--- config.mk ---
export PLATFORM = ihp-sg13g2
export DESIGN_NAME = decimal_entry
export DESIGN_NICKNAME = d
export VERILOG_FILES = /design/src/rtl/calc_pkg.sv /design/src/rtl/decimal_entry_bcd_unadjust.sv /design/src/rtl/decimal_entry.sv
export SDC_FILE = /design/constraint.sdc
export NUM_CORES = 1
export LEC_CHECK = 0
export BUFFER_PORTS_ARGS = -buffer_cell sg13g2_buf_2
export CORE_MARGIN = 20
export CORE_UTILIZATION = 59
export CTS_CLUSTER_SIZE = 8
export DETAILED_ROUTE_END_ITERATION = 12
export PLACE_DENSITY = 0.82
export SLEW_MARGIN = 10
export SYNTH_ARGS = -nofsm -noshare
export SYNTH_HDL_FRONTEND = slang
export SYNTH_SLANG_ARGS = --single-unit
--- constraint.sdc ---
create_clock -name clk -period 1.4 [get_ports clk]
set_clock_uncertainty 0.05 [all_clocks]
set_input_delay 0.07 -clock clk [delete_from_list [all_inputs] [get_ports clk]]
set_output_delay 0.07 -clock clk [all_outputs]
set_load 0.01 [all_outputs]
--- src/rtl/calc_pkg.sv ---
// Shared types and helpers for the calculator operand-entry path.
package calc_pkg;

  localparam int unsigned BCD_W = 4;

  typedef enum logic [1:0] {
    ENTRY,
    CONVERT,
    DONE
  } entry_state_t;

  function automatic logic is_bcd_digit(input logic [BCD_W-1:0] d);
    return d <= BCD_W'(9);
  endfunction

endpackage

--- src/rtl/decimal_entry_bcd_unadjust.sv ---
// One nibble of the reverse double-dabble correction: nibbles >= 8 lose 3.
module bcd_unadjust
  import calc_pkg::*;
(
  input  logic [BCD_W-1:0] nib_i,
  output logic [BCD_W-1:0] nib_o
);

  always_comb begin
    nib_o = (nib_i >= BCD_W'(8)) ? nib_i - BCD_W'(3) : nib_i;
  end

endmodule

--- src/rtl/decimal_entry.sv ---
// Keyed decimal entry buffer (packed BCD) with sequential BCD->binary conversion.
// Optional backspace key: define DECIMAL_ENTRY_BACKSPACE_EN.
module decimal_entry
  import calc_pkg::*;
#(
  parameter int unsigned NUM_DIGITS = 6,
  parameter int unsigned NUM_WIDTH  = 21
) (
  input  logic                                 clk,
  input  logic                                 reset,
  input  logic                                 digit_valid,
  input  logic [BCD_W-1:0]                     digit,
`ifdef DECIMAL_ENTRY_BACKSPACE_EN
  input  logic                                 backspace,
`endif
  input  logic                                 clear,
  input  logic                                 commit,
  output logic [BCD_W*NUM_DIGITS-1:0]          bcds,
  output logic [$clog2(NUM_DIGITS+1)-1:0]      digit_count,
  output logic                                 overflow,
  output logic                                 busy,
  output logic [NUM_WIDTH-1:0]                 num,
  output logic                                 num_valid
);

  localparam int unsigned BW = BCD_W * NUM_DIGITS;
  localparam int unsigned CW = $clog2(NUM_DIGITS + 1);
  localparam int unsigned IW = $clog2(BW + 1);

  entry_state_t         state_q, state_d;
  logic [BW-1:0]        bcds_q, bcds_d;
  logic [CW-1:0]        count_q, count_d;
  logic                 ovf_q, ovf_d;
  logic [BW-1:0]        work_q, work_d;
  logic [NUM_WIDTH-1:0] bin_q, bin_d;
  logic [IW-1:0]        iter_q, iter_d;
  logic [NUM_WIDTH-1:0] num_q, num_d;
  logic                 nv_q, nv_d;

  logic [BW-1:0]        work_sh;
  logic [BW-1:0]        work_adj;

  assign work_sh = work_q >> 1;

  for (genvar g = 0; g < NUM_DIGITS; g++) begin : g_unadj
    bcd_unadjust u_unadj (
      .nib_i (work_sh[g*BCD_W +: BCD_W]),
      .nib_o (work_adj[g*BCD_W +: BCD_W])
    );
  end

  always_comb begin
    state_d = state_q;
    bcds_d  = bcds_q;
    count_d = count_q;
    ovf_d   = ovf_q;
    work_d  = work_q;
    bin_d   = bin_q;
    iter_d  = iter_q;
    num_d   = num_q;
    nv_d    = 1'b0;
    unique case (state_q)
      ENTRY: begin
        if (clear) begin
          bcds_d  = '0;
          count_d = '0;
          ovf_d   = 1'b0;
        end else if (commit) begin
          work_d  = bcds_q;
          bin_d   = '0;
          iter_d  = '0;
          state_d = CONVERT;
        end
`ifdef DECIMAL_ENTRY_BACKSPACE_EN
        else if (backspace) begin
          if (count_q != '0) begin
            bcds_d  = bcds_q >> BCD_W;
            count_d = count_q - CW'(1);
            ovf_d   = 1'b0;
          end
        end
`endif
        else if (digit_valid && is_bcd_digit(digit)) begin
          if (count_q == CW'(NUM_DIGITS)) begin
            ovf_d = 1'b1;
          end else begin
            bcds_d  = {bcds_q[BW-BCD_W-1:0], digit};
            count_d = count_q + CW'(1);
          end
        end
      end
      CONVERT: begin
        if (clear) begin
          bcds_d  = '0;
          count_d = '0;
          ovf_d   = 1'b0;
          state_d = ENTRY;
        end else begin
          work_d = work_adj;
          // Only the first NUM_WIDTH shifted-out bits can be nonzero, so bin
          // shifts for those iterations and then holds, already LSB-aligned.
          if (iter_q < IW'(NUM_WIDTH)) begin
            bin_d = {work_q[0], bin_q[NUM_WIDTH-1:1]};
          end
          iter_d = iter_q + IW'(1);
          if (iter_q == IW'(BW - 1)) begin
            state_d = DONE;
          end
        end
      end
      DONE: begin
        num_d   = bin_q;
        nv_d    = 1'b1;
        bcds_d  = '0;
        count_d = '0;
        ovf_d   = 1'b0;
        state_d = ENTRY;
      end
      default: state_d = ENTRY;
    endcase
  end

  always_ff @(posedge clk) begin
    if (reset) begin
      state_q <= ENTRY;
      bcds_q  <= '0;
      count_q <= '0;
      ovf_q   <= 1'b0;
      work_q  <= '0;
      bin_q   <= '0;
      iter_q  <= '0;
      num_q   <= '0;
      nv_q    <= 1'b0;
    end else begin
      state_q <= state_d;
      bcds_q  <= bcds_d;
      count_q <= count_d;
      ovf_q   <= ovf_d;
      work_q  <= work_d;
      bin_q   <= bin_d;
      iter_q  <= iter_d;
      num_q   <= num_d;
      nv_q    <= nv_d;
    end
  end

  assign bcds        = bcds_q;
  assign digit_count = count_q;
  assign overflow    = ovf_q;
  assign busy        = (state_q == CONVERT);
  assign num         = num_q;
  assign num_valid   = nv_q;

endmodule

==> flow_metrics.env, run 1 <==
export IMPL_outcome="complete, but fails checks"
export IMPL_violations="max-fanout violations"
export IMPL_cts_made_buffers=17
export IMPL_drt_wl_total_mm=17.6
export IMPL_final_util=0.719
export IMPL_arrival_ps=1480
export IMPL_dieArea_um2=28300
export IMPL_fp_dieH_um=168
export IMPL_drtIter0Drc=220
export IMPL_postRouteAntennaNets=0
export IMPL_dr_max_layer_used="Metal5"
export IMPL_power_w=0.00595
export IMPL_nets=778
export IMPL_drv_cap=0
export IMPL_grt_first_pass_wirelength_mm=28.5
export IMPL_reg2regPathDepth=5
export IMPL_period_share=0.933
export IMPL_hold_viol_final=0
export IMPL_synth_area_top_cells="dfrbpq_1 (52%), mux2_1 (8.2%), nand2_1 (5.9%), a21oi_1 (3.8%), o21ai_1 (3.5%)"
export IMPL_row_count=33
export IMPL_diodes=0
export IMPL_vias=4390
export IMPL_grt_overflow=0
export IMPL_drc_errors=0
export IMPL_synth_avg_cell_area_um2=17.2
export IMPL_cp_max_fo=8
export IMPL_taps=0
export IMPL_path_clk_slew_ps=40
export IMPL_routedWlPerCell_um=22.7
export IMPL_port_buffers=59
export IMPL_crit_chain="or2_1 > nand2_2 > nor2_2 > buf_1 > mux2_1"
export IMPL_synth_cells=565
export IMPL_ys_seq_area_frac=0.516
export IMPL_crit_path_start_kind="flip-flop"
export IMPL_core_um2=15900
export IMPL_area_growth_pct=18.1
export IMPL_criticalPathCategory="reg2reg"
export IMPL_wl_metal2_mm=9.29
export IMPL_wl_metal4_um=657
export IMPL_cts_tree="built"
export IMPL_via_per_inst=5.65
export IMPL_tightest_slew_ps=244
export IMPL_route_metal3_wl_mm=7.68
export IMPL_synth_top_area_cell="dfrbpq_1"
export IMPL_finalSetupViolations=0
export IMPL_required_ps=1570
export IMPL_cts_sinks=102
export IMPL_fillers=712
export IMPL_dieWidth_um=168
export IMPL_synth_seq_cells=102
export IMPL_syn_area_um2=9690
export IMPL_final_cell_mix="dfrbpq_1 (102), tiehi (102), nand2_1 (79)"
export IMPL_clk_latency_ps=340
export IMPL_ys_warn_count=1
export IMPL_period_needed_ps=1310
export IMPL_cts_root_buf="buf_4"
export IMPL_min_delay_path_depth=5
export IMPL_place_congestion=0.511
export IMPL_p_leak_nw=346
export IMPL_cts_buffer_depth=2
export IMPL_p_per_area_nw_per_um2=520
export IMPL_drive_above_1_share=0.122
export IMPL_synth_cell_types=35
export IMPL_ir_drop_mv=6.65
export IMPL_setup_tns_final_ps=0
export IMPL_track_usage=0.0866
export IMPL_slowest_stage="dfrbpq_1"
export IMPL_start_util=0.609
export IMPL_io_pins=60
export IMPL_drv_slew=0
export IMPL_detailedRoute_firstPassIterationCount=4
export IMPL_antenna_found_initial=0
export IMPL_timing_fmax_mhz=766
export IMPL_grt_max_degree=17
export IMPL_worst_path_largest_cell_delay_ps=280
export IMPL_cp_end_kind="flip-flop"
export IMPL_grt_pass1_vias=4469
export IMPL_cts_max_level=4
export IMPL_drv_fanout=1
export IMPL_ys_flop_type="dfrbpq_1"
export IMPL_hpwlAfterDp_mm=13.7
export IMPL_max_slew_margin_rel=0.903
export IMPL_min_path_type="in2reg"
export IMPL_rsz0062_at_grt="false"
export IMPL_synth_top_area_frac=0.516
## synthesized netlist by cell type, types with 2 or more instances
| master | n |
|---|---|
| nand4_1 | 19 |
| nor3_1 | 17 |
| a22oi_1 | 3 |
| buf_4 | 7 |
| o21ai_1 | 37 |
| xor2_1 | 6 |
| mux2_1 | 44 |
| nand2b_1 | 12 |
| buf_2 | 12 |
| buf_1 | 23 |
| nand2_2 | 2 |
| xnor2_1 | 3 |
| nor4_1 | 3 |
| inv_1 | 17 |
| nand3_1 | 18 |
| buf_8 | 7 |
| a21o_1 | 3 |
| and2_1 | 31 |
| and3_1 | 8 |
| nor2b_1 | 30 |
| dfrbpq_1 | 102 |
| a21oi_1 | 41 |
| nand2_1 | 79 |
| nand3b_1 | 2 |
| a221oi_1 | 8 |
| nor2_1 | 20 |
| nor2_2 | 3 |
## state kept, by name (all words and copies together) (netlist names)
signal       count
bcds            24
bin_q           21
digit_count      3
iter_q           5
num             21
num_valid        1
overflow         1
state_q          2
work_q          24
## per-stage QoR
step	area, um2	hold slack [ps]	cells	worst slack [ps]
2_1_floorplan	10400	125	666	313
5_1_grt	11400	51.6	777	2.43
3_5_place_dp	10900	196	743	77.1
4_1_cts	11400	38.2	777	53.8
3_3_place_gp	10900	199	743	143
6_report	11400	58.9	777	94.0
## worst paths after layout
check | endpoint | slack, ps | startpoint
worst max register to register | bin_q[1] | 90 | state_q[0]
worst min-delay path | overflow | 60 | commit
worst min register to register | num[19] | 240 | bin_q[19]
worst max-delay path | bin_q[1] | 90 | state_q[0]
## power breakdown
part	internal [W]	total (W)	switching [W]
registers	0.00398	0.00401	0.0000240
clock network	0.000884	0.00161	0.000725
logic	0.000126	0.000329	0.000203
## timing repair
action | 4_1_cts | 5_1_grt
gates resized for setup | 0 | 2
hold buffers | 7 | 0
endpoints found under the hold margin | 11 | 0
setup buffers | 0 | 0
setup endpoints to repair | 0 | 9
## layout make-up
class                      count  area (um2)  area share
inverter                      19         111     0.00967
tie                          102         740      0.0647
clock buffer                  17         392      0.0342
sequential                   102        5000       0.437
multi-input combinational    393        3990       0.349
timing repair buffer         134        1160       0.101
clock inverter                10        54.4     0.00476
## logic make-up (layout without fill, tap and decap cells)
logic type      after synthesis  count (layout)  share of synthesized area
xor+xnor                      9               9                     0.0135
other cells                   1             102                   0.000749
mux                          44              44                     0.0824
buf+inv                      69             180                     0.0721
flops                       102             102                      0.516
simple gates                248             248                      0.224
compound gates               92              92                     0.0923
## critical path: cells and delay by family, from the launching register on
| kind | cells | cell delay [ps] |
|---|---|---|
| and+or+nand+nor | 3 | 490 |
| DFF | 1 | 280 |
| muxes | 1 | 190 |
| buffers and inverters | 1 | 190 |
## routing by layer
metal   vias up  global-route usage
Metal5        -                   0
Metal4        2            0.000645
Metal3      129               0.133
Metal2     1951               0.224
Metal1     2308                   -
Power figures use the tool's default switching activity.
==> run 2: changes to the inputs <==
Settings changed: CORE_MARGIN 20 to default.
==> run 2 against run 1 <==
  * The run still ends with max-fanout violations unresolved
  * Setup slack improved by 37 ps
  * Global-route usage increased by 0.069 points
  * Sequential power about the same
  * Flip-flop and latch count unchanged
  * Sequential share of layout area about the same
  * Design area about the same
  * First-iteration DRC count increased by 5.0%
  * Worst hold slack got worse by 35 ps
  * Combinational power about the same
  * Via count decreased by 4.1%
  * Final cell count unchanged
  * Largest power group unchanged
==> flow_metrics.env, run 2 (synthesis gave the netlist of run 1 again) <==
export IMPL_outcome="complete, but fails checks"
export IMPL_violations="max-fanout violations"
export IMPL_regArea_um2=5000
export IMPL_required_ps=1550
export IMPL_grt_busiest_layer="Metal2"
export IMPL_place_congestion=0.494
export IMPL_p_per_area_nw_per_um2=519
export IMPL_drive_above_1_share=0.121
export IMPL_reg2regPathDepth=5
export IMPL_fp_dieH_um=163
export IMPL_use_metal4=0
export IMPL_dieArea_um2=26600
export IMPL_p_leak_nw=340
export IMPL_whs_ps=23.7
export IMPL_min_path_type="in2reg"
export IMPL_endpoint="work_q[9]"
export IMPL_regToRegEndpoint="work_q[9]"
export IMPL_area_growth_pct=18.2
export IMPL_rsz0062_at_grt="false"
export IMPL_clk_latency_ps=340
export IMPL_grtUsagemetal2=0.224
export IMPL_cts_tree="built"
export IMPL_cts_buffer_depth=2
export IMPL_worstHoldStart="clear"
export IMPL_path_clk_slew_ps=40
export IMPL_port_buffers=59
export IMPL_slowest_stage="dfrbpq_1"
export IMPL_drv_fanout=1
export IMPL_drt_wl_total_mm=16.8
export IMPL_taps=0
export IMPL_ir_drop_mv=8.35
export IMPL_vias=4211
export IMPL_grt_first_pass_wirelength_mm=26.6
export IMPL_ctsResizeCount=0
export IMPL_power_frac_comb=0.055
export IMPL_grt_overflow=0
export IMPL_drtIter0Drc=231
export IMPL_drv_slew=0
export IMPL_cp_max_fo=8
export IMPL_drv_cap=0
export IMPL_criticalPathCategory="reg2reg"
export IMPL_p_clk_frac=0.271
export IMPL_period_needed_ps=1270
export IMPL_dieWidth_um=163
export IMPL_detailedRoute_firstPassIterationCount=4
export IMPL_grt_use_metal3=0.135
export IMPL_worstSetupStartpoint="state_q[0]"
export IMPL_tightest_slew_ps=282
export IMPL_via_per_inst=5.42
export IMPL_multi_input_area_um2=3990
export IMPL_diodes=0
export IMPL_postRouteAntennaNets=0
export IMPL_reg2reg_slack_ps=130
export IMPL_core_um2=15900
export IMPL_hpwlAfterDp_mm=13.0
export IMPL_cts_made_buffers=17
export IMPL_timing_fmax_mhz=788
export IMPL_grt_max_degree=17
export IMPL_internal_power_w=0.00500
export IMPL_row_count=33
export IMPL_p_switching_w=0.000947
export IMPL_hold_viol_final=0
export IMPL_fillers=737
export IMPL_crit_chain="or2_1 > and2_1 > buf_1 > o21ai_1 > a221oi_1"
export IMPL_track_usage=0.0873
export IMPL_nets=778
export IMPL_max_slew_margin_rel=0.888
export IMPL_cts_sinks=102
export IMPL_crit_path_start_kind="flip-flop"
export IMPL_arrival_ps=1420
export IMPL_cts_max_level=4
export IMPL_swShare=0.159
export IMPL_cts_root_buf="buf_4"
export IMPL_period_share=0.907
export IMPL_drc_errors=0
export IMPL_final_cell_mix="dfrbpq_1 (102), tiehi (102), nand2_1 (79)"
export IMPL_io_pins=60
export IMPL_routedWlPerCell_um=21.6
export IMPL_setup_tns_final_ps=0
export IMPL_cp_end_kind="flip-flop"
export IMPL_seqPwrFrac=0.674
export IMPL_worst_path_largest_cell_delay_ps=280
export IMPL_grt_pass1_vias=4224
export IMPL_timing_rr_start="state_q[0]"
export IMPL_antenna_found_initial=0
export IMPL_finalSetupViolations=0
export IMPL_start_util=0.609
## run 2: cell types whose count changed in the layout (fill, tap and decap cells not counted), sizes merged
cell,before,now
buf,144,145
dlygate4sd3,7,6
## run 2: per-layer routing
metal,up-vias,wire length [um]
Metal2,1786,9010
Metal1,2310,-
Metal3,111,7300
Metal5,-,3
Metal4,4,498
## run 2: worst min-delay path by stage
stage                       to  depth (start not counted)
global route        state_q[1]                          3
CTS                 state_q[1]                          3
finish              state_q[1]                          3
global placement       bcds[0]                          3
detailed placement     bcds[0]                          3
floorplan              bcds[0]                          2
## run 2: cell type report
type / instances / share of cell area
Timing Repair Buffer: 134 / 0.102
Tie cell: 102 / 0.0646
Clock buffer: 17 / 0.0342
Multi-Input combinational cell: 393 / 0.348
Clock inverter: 10 / 0.00475
Sequential cell: 102 / 0.436
Inverter: 19 / 0.00966
## run 2: worst max-delay path: cells and delay by family (launching register included)
kind / cells / cell delay (ps)
AO/OA/AOI/OAI: 2 / 210
buffers and inverters: 1 / 190
flip-flops: 1 / 280
AND/OR/NAND/NOR: 2 / 410
## run 2: repair_timing
action | in CTS | in global routing
endpoints found under the hold margin | 11 | 0
hold buffers | 6 | 0
setup endpoints to repair | 0 | 8
setup buffers | 0 | 4
## run 2: power groups by stage
| stage | sequential, W | clock [W] | combinational, W |
|---|---|---|---|
| CTS | 0.00401 | 0.00164 | 0.000317 |
| detailed placement | 0.00405 | 0 | 0.000306 |
| global route | 0.00401 | 0.00175 | 0.000362 |
| finish | 0.00401 | 0.00161 | 0.000328 |
| floorplan | 0.00404 | 0 | 0.000258 |
| global placement | 0.00405 | 0 | 0.000300 |
## run 2: per-stage QoR
step / std cells / worst slack, ps / area, um2 / utilization / total power (W)
after floorplan: 666 / 313 / 10400 / - / 0.00430
after global placement: 740 / 177 / 10900 / 0.683 / 0.00435
after detailed placement: 740 / 78.4 / 10900 / 0.683 / 0.00436
after CTS: 773 / 58.2 / 11400 / 0.717 / 0.00596
after global routing: 777 / 50.1 / 11500 / 0.719 / 0.00612
final: 777 / 131 / 11500 / 0.719 / 0.00594
